===== src/rtl/vote_tally_result.sv =====
// Vote tally: extends the 3-bit wrapping vote counters into saturating totals and decides the poll result.
// Optional define MARGIN_OUT_EN adds the |total1-total2| margin output.
module vote_tally_result #(
  parameter int unsigned TOT_W = 8
) (
  input  logic             clk,
  input  logic             rst,
  input  logic [2:0]       ctr1,
  input  logic [2:0]       ctr2,
  input  logic [2:0]       ctr3,
  input  logic             open_poll,
  input  logic             close_poll,
  input  logic             res_ready,
  output logic [TOT_W-1:0] total1,
  output logic [TOT_W-1:0] total2,
  output logic [TOT_W-1:0] total3,
  output logic [1:0]       winner,
  output logic             tie,
  output logic             res_valid,
  output logic             poll_open,
  output logic             sat_flag
`ifdef MARGIN_OUT_EN
  ,
  output logic [TOT_W-1:0] margin
`endif
);

  localparam int unsigned SUM_W = TOT_W + 1;
  localparam logic [SUM_W-1:0] SAT_MAX = SUM_W'((1 << TOT_W) - 1);

  localparam logic [2:0] S_IDLE   = 3'd0;
  localparam logic [2:0] S_OPEN   = 3'd1;
  localparam logic [2:0] S_DECIDE = 3'd2;
  localparam logic [2:0] S_RESULT = 3'd3;
  localparam logic [2:0] S_LOCKED = 3'd4;

  logic [2:0]       r_state;
  logic [2:0]       w_state_nxt;
  logic             w_open_ok;

  logic [2:0]       w_ctr      [0:2];
  logic [2:0]       r_prev     [0:2];
  logic [2:0]       w_delta    [0:2];
  logic [SUM_W-1:0] w_sum      [0:2];
  logic             w_hit      [0:2];
  logic [TOT_W-1:0] w_total_nx [0:2];
  logic [TOT_W-1:0] r_total    [0:2];

  logic [1:0]       r_winner;
  logic             r_tie;
  logic             r_res_valid;
  logic             r_poll_open;
  logic             r_sat_flag;
  logic             w_any_hit;

  assign w_ctr[0] = ctr1;
  assign w_ctr[1] = ctr2;
  assign w_ctr[2] = ctr3;

  // open_poll is honoured everywhere except the single DECIDE cycle
  assign w_open_ok = open_poll && (r_state != S_DECIDE);

  always_ff @(posedge clk or posedge rst) begin
    if (rst) r_state <= S_IDLE;
    else     r_state <= w_state_nxt;
  end

  always_comb begin
    w_state_nxt = r_state;
    if (w_open_ok) begin
      w_state_nxt = S_OPEN;
    end else begin
      case (r_state)
        S_IDLE:   w_state_nxt = S_IDLE;
        S_OPEN:   if (close_poll) w_state_nxt = S_DECIDE;
        S_DECIDE: w_state_nxt = S_RESULT;
        S_RESULT: if (r_res_valid && res_ready) w_state_nxt = S_LOCKED;
        S_LOCKED: w_state_nxt = S_LOCKED;
        default:  w_state_nxt = S_IDLE;
      endcase
    end
  end

  // Modulo-8 delta since last cycle, added with saturation
  always_comb begin
    for (int k = 0; k < 3; k++) begin
      w_delta[k]    = w_ctr[k] - r_prev[k];
      w_sum[k]      = {1'b0, r_total[k]} + SUM_W'(w_delta[k]);
      w_hit[k]      = (w_sum[k] >= SAT_MAX);
      w_total_nx[k] = w_hit[k] ? TOT_W'(SAT_MAX) : w_sum[k][TOT_W-1:0];
    end
  end

  assign w_any_hit = w_hit[0] | w_hit[1] | w_hit[2];

`ifdef MARGIN_OUT_EN
  logic [TOT_W-1:0] r_margin;
`endif

  always_ff @(posedge clk or posedge rst) begin
    if (rst) begin
      for (int k = 0; k < 3; k++) begin
        r_prev[k]  <= 3'd0;
        r_total[k] <= '0;
      end
      r_winner    <= 2'd0;
      r_tie       <= 1'b0;
      r_res_valid <= 1'b0;
      r_poll_open <= 1'b0;
      r_sat_flag  <= 1'b0;
`ifdef MARGIN_OUT_EN
      r_margin    <= '0;
`endif
    end else begin
      for (int k = 0; k < 3; k++) r_prev[k] <= w_ctr[k];
      r_poll_open <= (w_state_nxt == S_OPEN);
      r_res_valid <= (w_state_nxt == S_RESULT);
      if (w_open_ok) begin
        for (int k = 0; k < 3; k++) r_total[k] <= '0;
        r_sat_flag <= 1'b0;
        r_winner   <= 2'd0;
        r_tie      <= 1'b0;
`ifdef MARGIN_OUT_EN
        r_margin   <= '0;
`endif
      end else if (r_state == S_OPEN) begin
        for (int k = 0; k < 3; k++) r_total[k] <= w_total_nx[k];
        if (w_any_hit) r_sat_flag <= 1'b1;
      end else if (r_state == S_DECIDE) begin
        if (r_total[0] > r_total[1])      r_winner <= 2'd1;
        else if (r_total[1] > r_total[0]) r_winner <= 2'd2;
        else                              r_winner <= 2'd0;
        r_tie <= (r_total[0] == r_total[1]);
`ifdef MARGIN_OUT_EN
        r_margin <= (r_total[0] > r_total[1]) ? (r_total[0] - r_total[1])
                                              : (r_total[1] - r_total[0]);
`endif
      end
    end
  end

  assign total1    = r_total[0];
  assign total2    = r_total[1];
  assign total3    = r_total[2];
  assign winner    = r_winner;
  assign tie       = r_tie;
  assign res_valid = r_res_valid;
  assign poll_open = r_poll_open;
  assign sat_flag  = r_sat_flag;
`ifdef MARGIN_OUT_EN
  assign margin    = r_margin;
`endif

endmodule


===== config.mk =====
export PLATFORM = asap7
export DESIGN_NAME = vote_tally_result
export DESIGN_NICKNAME = d
export VERILOG_FILES = /design/src/rtl/vote_tally_result.sv
export SDC_FILE = /design/constraint.sdc
export NUM_CORES = 1
export LEC_CHECK = 0
export BUFFER_PORTS_ARGS = -buffer_cell BUFx2_ASAP7_75t_R
export CAP_MARGIN = 15
export CORE_MARGIN = 1.5
export CORE_UTILIZATION = 50
export CORNER = TC
export CTS_BUF_LIST = BUFx4_ASAP7_75t_R BUFx8_ASAP7_75t_R
export CTS_CLUSTER_DIAMETER = 20
export DETAILED_ROUTE_END_ITERATION = 12
export PLACE_DENSITY = 0.76
export SETUP_SLACK_MARGIN = 20.0
export SKIP_LAST_GASP = 1
export SLEW_MARGIN = 15
export SYNTH_ARGS = -nofsm -noshare
export SYNTH_HDL_FRONTEND = slang
export SYNTH_SLANG_ARGS = --single-unit

===== constraint.sdc =====
# times in ps, capacitances in fF
create_clock -name clk -period 510 [get_ports clk]
set_input_delay 102 -clock clk [delete_from_list [all_inputs] [get_ports clk]]
set_output_delay 102 -clock clk [all_outputs]
set_load 10 [all_outputs]

# After elaboration in Yosys (flattened, before gate mapping)
# Cells that the tools add are included.
[totals] mem_count=0 ramBits=0 mem_bits_ro=0 register_bits=42 latchBits=0 output_inout_bits=30
[op_classes] n_reduce_logical=7 add_sub_neg=6 bitwise=2 multipliers=0 n_div=0 order_cmp=5 n_eq_ne=9 shifts=0 mux=20
[op_table] op="2-to-1 mux 24 bit" count=2
[op_table] op="adder 8 x 3 -> 9 bit" count=3
[op_table] op=">= comparator 9 x 8 -> 1 bit (second input constant)" count=3
[op_table] op="2-to-1 mux 8 bit" count=3
[op_table] op="greater-than comparator 8 bit" count=2
[op_table] op="case mux 3 bit (4 select lines)" count=1
[op_table] op="2-to-1 mux 2 bit" count=5
[op_table] op="== test 3 x 2 -> 1 bit (second input constant)" count=3
[op_table] op="2-to-1 mux 3 bit" count=3
[op_table] op="subtractor 3 bit" count=3
[op_table] op="== test 8 bit" count=1
[op_table] op="== test 3 x 1 -> 1 bit (second input constant)" count=2
[op_table] op="2-to-1 mux 1 bit" count=6
[op_table] op="nonzero test 2 bit" count=3
[op_table] op="AND reduction 2 bit" count=2
[op_table] op="== test 3 bit (second input constant)" count=1
[op_table] op="inequality test 3 x 2 -> 1 bit (second input constant)" count=1
[op_table] op="logical AND 1 bit" count=2
[op_table] op="inequality test 2 bit (second input constant)" count=1
[op_table] op="OR 1 bit" count=2

# Longest topological paths before layout
# Gate-level depths: netlist of run 1.
[depth] word_depth=8 mapped_depth=13 mapped_depth_nobuf=13

# Least setup slack after synthesis of run 1
# No wires, ideal clock.
[synth_timing] path_type="input port to flip-flop" from="in ctr2[0]" to="reg r_sat_flag, in the netlist sat_flag" setup_slack_ps=-18.6 stages=13 required_ps=481.8 t_arrival_ps=500.4 cell_sequence="OR2x2 FAx1 INVx1 FAx1 INVx1 FAx1 OR3x2 OA21x2 OA211x2 AO21x1 AO21x2 AND4x1 AOI211x1"
[synth_between] elab_chain_len=7
[synth_rtl] item="start, declared" line_no="9" rtl="input logic [2:0] ctr2,"
[synth_rtl] item="subtractor 3 bit" line_no="87" rtl="w_delta[k] = w_ctr[k] - r_prev[k];"
[synth_rtl] item="adder 8 x 3 -> 9 bit" line_no="88" rtl="w_sum[k] = {1'b0, r_total[k]} + SUM_W'(w_delta[k]);"
[synth_rtl] item=">= comparator 9 x 8 -> 1 bit" line_no="89" rtl="w_hit[k] = (w_sum[k] >= SAT_MAX);"
[synth_rtl] item="OR 1 bit (2 in a row)" line_no="94" rtl="assign w_any_hit = w_hit[0] | w_hit[1] | w_hit[2];"
[synth_rtl] item="nonzero test 2 bit (no line)"
[synth_rtl] item="AND reduction 2 bit (no line)"
[synth_rtl] item="end signal, assigned" line_no="110" rtl="r_sat_flag <= 1'b0;"
[synth_rtl] item="end signal, assigned" line_no="120" rtl="r_sat_flag <= 1'b0;"
[synth_rtl] item="end signal, assigned" line_no="128" rtl="if (w_any_hit) r_sat_flag <= 1'b1;"
[synth_rtl] item="end, declared" line_no="53" rtl="logic r_sat_flag;"
# No other way between the ends.
# A chain may end at the register's enable or synchronous reset.

# Final worst setup path of run 1
[layout_timing] from="reg r_prev[3] in the netlist's numbering" to="reg r_sat_flag, in the netlist sat_flag"
[layout_between] elab_chain_len=7
[layout_rtl] item="start, declared" line_no="42" rtl="logic [2:0] r_prev [0:2];"
[layout_rtl] item="start signal, assigned by index" line_no="103" rtl="r_prev[k] <= 3'd0;"
[layout_rtl] item="subtractor 3 bit" line_no="87"
[layout_rtl] item="adder 8 x 3 -> 9 bit" line_no="88"
[layout_rtl] item=">= comparator 9 x 8 -> 1 bit" line_no="89"
[layout_rtl] item="OR 1 bit (2 in a row)" line_no="94"
[layout_rtl] item="nonzero test 2 bit (no line)"
[layout_rtl] item="AND reduction 2 bit (no line)"
# No other way between the ends.

==> results.toml, run 1 <==
[final_layout]
drive_gt1_frac = 0.3333
diodes = 0
area_growth_pct = 21.18
final_area_sq_um = 45.97
fin_util = 0.6317
mostFrequentLayoutCell = "BUFx2"
mostFrequentLayoutCells = "BUFx2, INVx1, DFFASRHQNx1, TIEHIx1, AO21x1"
fin_nets = 379
fillCellCount = 415
stdcell_count = 419

[clocking]
clk_pin_slew_ps = 26
cts_tree = "done"
cts_buffer_depth = 2
ctsResizeCount = 0
cts_setup_buffers = 0
cts_sinks = 42
cts-root-buf = "BUFx4"
holdBufCountCts = 0
clk_latency_ps = 58
h-tree-depth = 2
cts_buffers = 5

[critical_path]
crit_top_cell = "FAx1"
start_kind = "register"
cp.arrival_ps = 500
cp_max_fo = 4
cp_cell_sequence = "OR2x2 > FAx1 > INVx1 > FAx1 > INVx1 > FAx1 > OR3x2 > OA21x2 > OA211x2 > AO21x1 > AO21x2 > AND4x1 > AOI211x1"
critPathCaptureType = "register"
path_buf_inv = 2
path_delay_family = "compound AO/OA/AOI/OAI gates"
cp.required_ps = 548
path_class = "reg -> reg"
cpMaxStageDelayCell = "DFFASRHQNx1"
slowest_delay_ps = 65

[detailed_routing]
first_pass_iters = 2
ant_nets = 0
wl_m3_microns = 375
vias = 2771
route.m4.wl_microns = 73
drcViolationCount = 0
drt-initial-drc-count = 91
wl_per_cell_microns = 1.773
m2Wirelength_microns = 276
totalWireLength_microns = 743
top_layer_used = "M5"
drt-vias-per-instance = 6.613

[timing]
tns_ps = 0
min_period_over_period = 0.9061
slew_headroom = 0.4086
fin_crit_ps = 462.1
setup_viol = 0
fmax_mhz = 2164
drv_slew = 0
skew_ps = 4.751
setup_ws_ps = 47.89
rsz0062_at_grt = "false"
tightest_slew_ps = 189.2
hold_viol = 0
hold_slack_ps = 42.88

[logic_synthesis]
synth_comb_area_leader = "compound AO/OA/AOI/OAI gates"
synth-compound-area-share = 0.2267
ys_warn_count = 1
synth_top_area_share = 0.4197
ys_top_cells_by_area = "DFFASRHQNx1, XNOR2x2, FAx1"
ys_ff_latch = 42
syn_area_sq_um = 37.94
synth_fa_ha_area_frac = 0.05188
synth_top_area_cell = "DFFASRHQNx1"
synth_cell_types = 35
synthCells = 259
synthSimpleGateAreaFrac = 0.1499
synth_area_per_cell_sq_um = 0.1465
ys_seq_area_frac = 0.4197
synthXorXnorAreaFrac = 0.08878

[grt]
overflow = 0
grt.total_usage = 0.06765
grt_pass1_wl_microns = 1237
grt_pass1_vias = 2617
grt_max_degree = 26

[power]
p_total_mw = 0.3748
leakage_nw = 32.18
power_density_nw_per_um2 = 8153
vdd_drop_max_mv = 2.323

[placement]
finalWeightedCongestion = 0.5289
dp_hpwl_microns = 579.3
dp_slack_ps = -6.898
place_area_sq_um = 45.21
dp.cells = 411
io_buffers = 43

[floorplanning]
die-area_sq_um = 137.1
dieHeight_microns = 11.71
fp.dieW_microns = 11.71
boundaryPins = 44
core_sq_um = 72.77
fp-row-count = 31
start_util = 0.5213

[outcome]
status = "finished, final reports clean"

[hold_path]
hp-class = "in -> reg"

[flow_run]
cap_violations = 0
-- cell usage after synthesis (all sizes together) --
cell type	count
DFFASRHQN	42
INV	42
AO21	20
XNOR2	15
AO22	13
OAI21	13
NAND2	12
OR2	11
OR3	11
AOI21	9
FA	9
AND2	7
OA21	7
BUF	6
NOR2	6
XOR2	6
OA211	5
AO32	4
OR4	4
AND4	3
AND3	2
OAI22	2
OR5	2
AND5	1
AO221	1
AOI211	1
MAJ	1
NAND3	1
NOR3	1
OA222	1
TIEHI	1
-- logic make-up (layout without fill, tap and decap cells) --
logic type,after synthesis,count (layout)
xor+xnor,21,21
simple gates,61,61
buf+inv,48,105
flops,42,42
other cells,1,42
compound gates,76,76
fa+ha+maj,10,10
-- worst paths after layout --
kind                           start         to  slack (ps)  cells after the start
setup / recovery           r_prev[3]   sat_flag          48                     13
hold / removal               ctr3[1]  r_prev[1]          43                      1
setup reg to reg           r_prev[3]   sat_flag          48                     13
hold reg to reg            total1[0]  total1[0]          59                      1
max in group asynchronous        rst  total3[2]         314                      3
min in group asynchronous        rst  poll_open          86                      2
-- layer usage --
layer | global-route usage | vias to the layer above
M1 | - | 1010
M2 | 0.1475 | 1577
M3 | 0.1408 | 158
M4 | 0.02542 | 26
M5 | 0.01477 | 0
M6 | 0 | 0
M7 | 0 | -
-- flip-flops by register name, summed over array words and instances (netlist names) --
register / count
sat_flag: 1
tie: 1
winner: 2
r_prev: 9
total1: 8
total3: 8
r_state: 3
res_valid: 1
poll_open: 1
total2: 8
-- final cells by class --
| class | instances | area [sq um] | area share |
|---|---|---|---|
| tie cells | 42 | 1.837 | 0.03996 |
| multi-input cells | 168 | 19.62 | 0.4269 |
| well taps | 62 | 1.808 | 0.03933 |
| clock buffers | 5 | 0.5103 | 0.01110 |
| inverters | 42 | 1.837 | 0.03996 |
| repair buffers | 55 | 4.184 | 0.09102 |
| flip-flops and latches | 42 | 15.92 | 0.3463 |
| clock inverters | 3 | 0.2479 | 0.005392 |
-- where the power goes --
part,switching (mW),leakage (nW),total [mW],internal [mW]
logic,0.130,24.8,0.218,0.0881
registers,0.0141,6.54,0.101,0.0874
clock network,0.0347,0.878,0.0554,0.0207
-- worst reg2reg max path: cells and delay by family (launching register included) --
| family | cells | stage delay (ps) |
|---|---|---|
| AOI/OAI and AO/OA | 5 | 132 |
| adders and majority gates | 3 | 107 |
| and+or+nand+nor | 3 | 94 |
| DFF | 1 | 65 |
| buffers and inverters | 2 | 46 |
(Power assumes the default switching activity.)
==> run 2: changes to the inputs <==
Settings changed: CORE_UTILIZATION 50 to 35, PLACE_DENSITY 0.76 to default, RECOVER_POWER from default to 25.
==> run 2 against run 1 <==
Worst setup slack better by 7.4 ps. Routed wire length is 4.8% higher. Utilization decreased by 20 points. Power increased by 0.16%. Sequential cell count unchanged. Clock power increased by 2%. Global-route usage is 1.4 points lower. Via count shrank 0.76%. Critical endpoint unchanged.
==> results.toml, run 2 (synthesis gave the netlist of run 1 again) <==
[outcome]
status = "finished, final reports clean"

[hold_path]
hold-path-endpoint = "r_prev[1]"
whs_path_depth = 1
hp-class = "in -> reg"
worstHoldStart = "ctr3[1]"

[clocking]
cts_buffers = 5
cts-root-buf = "BUFx4"
cts_setup_buffers = 0
ctsResizeCount = 0
holdBufCountCts = 0
cts_tree = "done"
clk_latency_ps = 58
clk_pin_slew_ps = 26
cts_buffer_depth = 2
h-tree-depth = 2
cts_sinks = 42

[power]
power_density_nw_per_um2 = 8097
clockPowerShare = 0.151
seq_power_share = 0.270
swShare = 0.4715
p_comb_frac = 0.579
vdd_drop_max_mv = 2.337
internal_power_mw = 0.1984
leakage_nw = 32.13
p_total_mw = 0.3754
switching_power_mw = 0.1770

[critical_path]
slowest_delay_ps = 65
cp.required_ps = 548
path_buf_inv = 2
cp_cell_sequence = "OR2x2 > FAx1 > INVx1 > FAx1 > INVx1 > FAx1 > OR3x2 > OA21x2 > OA211x2 > AO21x1 > AO21x2 > AND4x1 > AOI211x1"
crit_top_cell = "FAx1"
worstReg2RegEnd = "sat_flag"
cp.arrival_ps = 493
start_kind = "register"
cp_max_fo = 4
reg2reg_depth = 13
cpMaxStageDelayCell = "DFFASRHQNx1"
path_delay_family = "compound AO/OA/AOI/OAI gates"
timing.rr.start = "r_prev[3]"
path_class = "reg -> reg"
rrSetupSlack_ps = 55
startpoint = "r_prev[3]"
critPathCaptureType = "register"

[grt]
grt_pass1_wl_microns = 1272
grt.total_usage = 0.05415
grt_pass1_vias = 2512
grt_max_degree = 43
overflow = 0

[floorplanning]
fp-row-count = 38
fp.dieW_microns = 13.41
start_util = 0.3566
core_sq_um = 106.4
die-area_sq_um = 179.9
dieHeight_microns = 13.41
boundaryPins = 44

[detailed_routing]
wl_m3_microns = 376
drt-initial-drc-count = 55
drcViolationCount = 0
wl_per_cell_microns = 1.799
m2Wirelength_microns = 309
totalWireLength_microns = 779
vias = 2750
first_pass_iters = 4
ant_nets = 0
drt-vias-per-instance = 6.351
top_layer_used = "M5"
route.m4.wl_microns = 70

[timing]
rsz0062_at_grt = "false"
fin_crit_ps = 454.7
hold_viol = 0
min_period_over_period = 0.8915
setup_viol = 0
fmax_mhz = 2199
drv_slew = 0
tightest_slew_ps = 187.8
slew_headroom = 0.4131
hold_slack_ps = 42.20
skew_ps = 4.151
tns_ps = 0

[final_layout]
diodes = 0
multi_input_area_sq_um = 19.62
drive_gt1_frac = 0.3333
mostFrequentLayoutCells = "BUFx2, INVx1, DFFASRHQNx1, TIEHIx1, AO21x1"
largest_reg_flops = 9
stdcell_count = 433
regMostFlops = "r_prev"
area_growth_pct = 22.21
ff_latch_area_sq_um = 15.92
mostFrequentLayoutCell = "BUFx2"
fillCellCount = 589
fin_nets = 379

[placement]
dp_hpwl_microns = 602.6
finalWeightedCongestion = 0.5301
dp.cells = 425
io_buffers = 43

[flow_run]
cap_violations = 0
==> run 2: power by group through the flow <==
stage | Combinational [mW] | Sequential (mW) | Clock, mW
floorplan | 0.184 | 0.101 | 0
global placement | 0.218 | 0.103 | 0
detailed placement | 0.219 | 0.104 | 0
CTS | 0.219 | 0.101 | 0.0577
global route | 0.228 | 0.103 | 0.0599
finish | 0.218 | 0.101 | 0.0566
==> run 2: worst max path at each step <==
stage                     to  slack, ps  depth (start not counted)
global placement    sat_flag       -0.7                         14
global route        sat_flag         33                         10
finish              sat_flag         55                         13
floorplan           sat_flag        -19                         13
detailed placement  sat_flag         -2                         11
CTS                 sat_flag         53                         13
==> run 2: through the flow <==
step	worst slack (ps)	instance area, sq um	utilization
6_report	55.31	46.36	0.4359
5_1_grt	33.45	46.36	0.4359
4_1_cts	53.48	46.39	0.4361
3_5_place_dp	-2.121	45.62	0.4289
3_3_place_gp	-0.7105	45.62	0.4289
2_1_floorplan	-18.62	39.73	-
==> run 2: worst register-to-register path, stage by stage, from the launching register on <==
cell and delay [ps]:
DFFASRHQNx1 65, OR2x2 30, FAx1 50, INVx1 25, FAx1 27, INVx1 19, FAx1 23, OR3x2 41
OA21x2 24, OA211x2 34, AO21x1 25, AO21x2 35, AND4x1 24, AOI211x1 14
==> run 2: per-layer routing <==
layer  GRT usage  up-vias
M1             -     1011
M2        0.1237     1563
M3        0.1075      148
M4       0.01943       28
M5       0.01316        0
M6             0        0
M7             0        -
==> run 2: cell type report <==
class | count | share of cell area
Clock buffer | 6 | 0.01321
Clock inverter | 2 | 0.003459
Tie cell | 42 | 0.03962
Sequential cell | 42 | 0.3434
Tap cell | 76 | 0.04780
Timing Repair Buffer | 55 | 0.08962
Inverter | 42 | 0.03962
Multi-Input combinational cell | 168 | 0.4233
==> run 3: changes to the inputs <==
Settings changed: PLACE_DENSITY_LB_ADDON from default to 0.1.
==> run 3 against run 2 <==
Worst setup slack got worse by 3.0 ps. Final cell count is 0.23% lower. Global-route usage rose by 0.18 points. Non-clock buffer count is the same. Count of clock-buffer cells in the layout unchanged. Clock skew barely moved. Fmax is 0.66% lower. Power hardly changed. Register-to-register slack got worse by 3 ps. Sequential power about the same. Critical path type unchanged.
==> results.toml, run 3 (synthesis gave the netlist of run 1 again) <==
[outcome]
status = "finished, final reports clean"

[clocking]
cts_sinks = 42
ctsResizeCount = 0
cts_buffer_depth = 2
h-tree-depth = 2
clk_latency_ps = 57
holdBufCountCts = 0
cts_tree = "done"
clk_pin_slew_ps = 26
cts_setup_buffers = 0
cts_buffers = 5
cts-root-buf = "BUFx4"

[timing]
fin_crit_ps = 457.7
tns_ps = 0
slew_headroom = 0.4184
min_period_over_period = 0.8974
fmax_mhz = 2185
setup_ws_ps = 52.31
hold_viol = 0
skew_ps = 4.175
rsz0062_at_grt = "false"
drv_slew = 0
setup_viol = 0
tightest_slew_ps = 186.1
hold_slack_ps = 42.86

[floorplanning]
fp-row-count = 38
dieHeight_microns = 13.41
core_sq_um = 106.4
fp.dieW_microns = 13.41
boundaryPins = 44
start_util = 0.3566
die-area_sq_um = 179.9

[detailed_routing]
drt-initial-drc-count = 42
first_pass_iters = 3
totalWireLength_microns = 797
vias = 2664
wl_per_cell_microns = 1.845
drt-vias-per-instance = 6.167
ant_nets = 0
drcViolationCount = 0

[final_layout]
drive_gt1_frac = 0.3315
diodes = 0
ff_latch_area_sq_um = 15.92
fin_nets = 379
mostFrequentLayoutCell = "BUFx2"
largest_reg_flops = 9
regMostFlops = "r_prev"
final_area_sq_um = 46.36
fillCellCount = 577
mostFrequentLayoutCells = "BUFx2, INVx1, DFFASRHQNx1, TIEHIx1, AO21x1"
fin_util = 0.4359
stdcell_count = 432
multi_input_area_sq_um = 19.62
area_growth_pct = 22.21

[power]
leakage_nw = 32.18
power_density_nw_per_um2 = 8098
p_total_mw = 0.3755
vdd_drop_max_mv = 2.257

[grt]
grt_max_degree = 26
grt.total_usage = 0.05592
grt_pass1_wl_microns = 1297
grt_pass1_vias = 2538
overflow = 0

[critical_path]
path_buf_inv = 2
cp_cell_sequence = "OR2x2 > FAx1 > INVx1 > FAx1 > INVx1 > FAx1 > OR3x2 > OA21x2 > OA211x2 > AO21x1 > AO21x2 > AND4x1 > AOI211x1"
start_kind = "register"
crit_top_cell = "FAx1"
path_delay_family = "compound AO/OA/AOI/OAI gates"
timing.rr.start = "r_prev[3]"
cp_max_fo = 4
cp.arrival_ps = 496
path_class = "reg -> reg"
cpMaxStageDelayCell = "DFFASRHQNx1"
rrSetupSlack_ps = 52
slowest_delay_ps = 65
startpoint = "r_prev[3]"
critPathCaptureType = "register"
cp.required_ps = 549

[placement]
dp.cells = 425
dp_slack_ps = -6.191
dp_hpwl_microns = 621.9
finalWeightedCongestion = 0.5293
io_buffers = 43
place_area_sq_um = 45.62

[flow_run]
cap_violations = 0

[hold_path]
worstHoldStart = "ctr3[1]"
hp-class = "in -> reg"
run 3: cell types whose count changed in the layout (fill, tap and decap cells not counted):
cell	before	now
BUFx3	10	11
INVx5	1	0
BUFx4	6	5
INVx2	1	0
INVx3	0	1
BUFx8	0	1
BUFx2	45	44
run 3: where the power goes:
| group | switching, mW | total [mW] | internal [mW] |
|---|---|---|---|
| combinational | 0.129 | 0.217 | 0.0880 |
| clock | 0.0320 | 0.0572 | 0.0252 |
| sequential | 0.0139 | 0.101 | 0.0874 |
| total | 0.175 | 0.375 | 0.201 |
run 3: worst register-to-register path: stages (launching register included):
cell	delay [ps]
DFFASRHQNx1	65
OR2x2	30
FAx1	52
INVx1	25
FAx1	28
INVx1	19
FAx1	23
OR3x2	41
OA21x2	24
OA211x2	34
AO21x1	26
AO21x2	35
AND4x1	24
AOI211x1	14
run 3: path summary, 6_finish.rpt:
| check | to | cells after the start |
|---|---|---|
| max | sat_flag | 13 |
| min | r_prev[1] | 1 |
| max reg2reg | sat_flag | 13 |
| min reg2reg | total1[0] | 1 |
| max in group asynchronous | r_prev[3] | 3 |
| min in group asynchronous | total3[5] | 2 |
run 3: layout make-up:
class | count | area share
Clock buffer | 6 | 0.01478
Clock inverter | 1 | 0.001572
Inverter | 42 | 0.03962
Multi-Input combinational cell | 168 | 0.4233
Sequential cell | 42 | 0.3434
Tap cell | 76 | 0.04780
Tie cell | 42 | 0.03962
Timing Repair Buffer | 55 | 0.08994
run 3: layer usage:
metal | vias to the layer above | GRT usage | wire length, microns
M1 | 1010 | - | -
M7 | - | 0 | 0
M6 | 0 | 0 | 0
M4 | 26 | 0.02031 | 58
M2 | 1519 | 0.1273 | 333
M3 | 109 | 0.1087 | 378
M5 | 0 | 0.01701 | 26
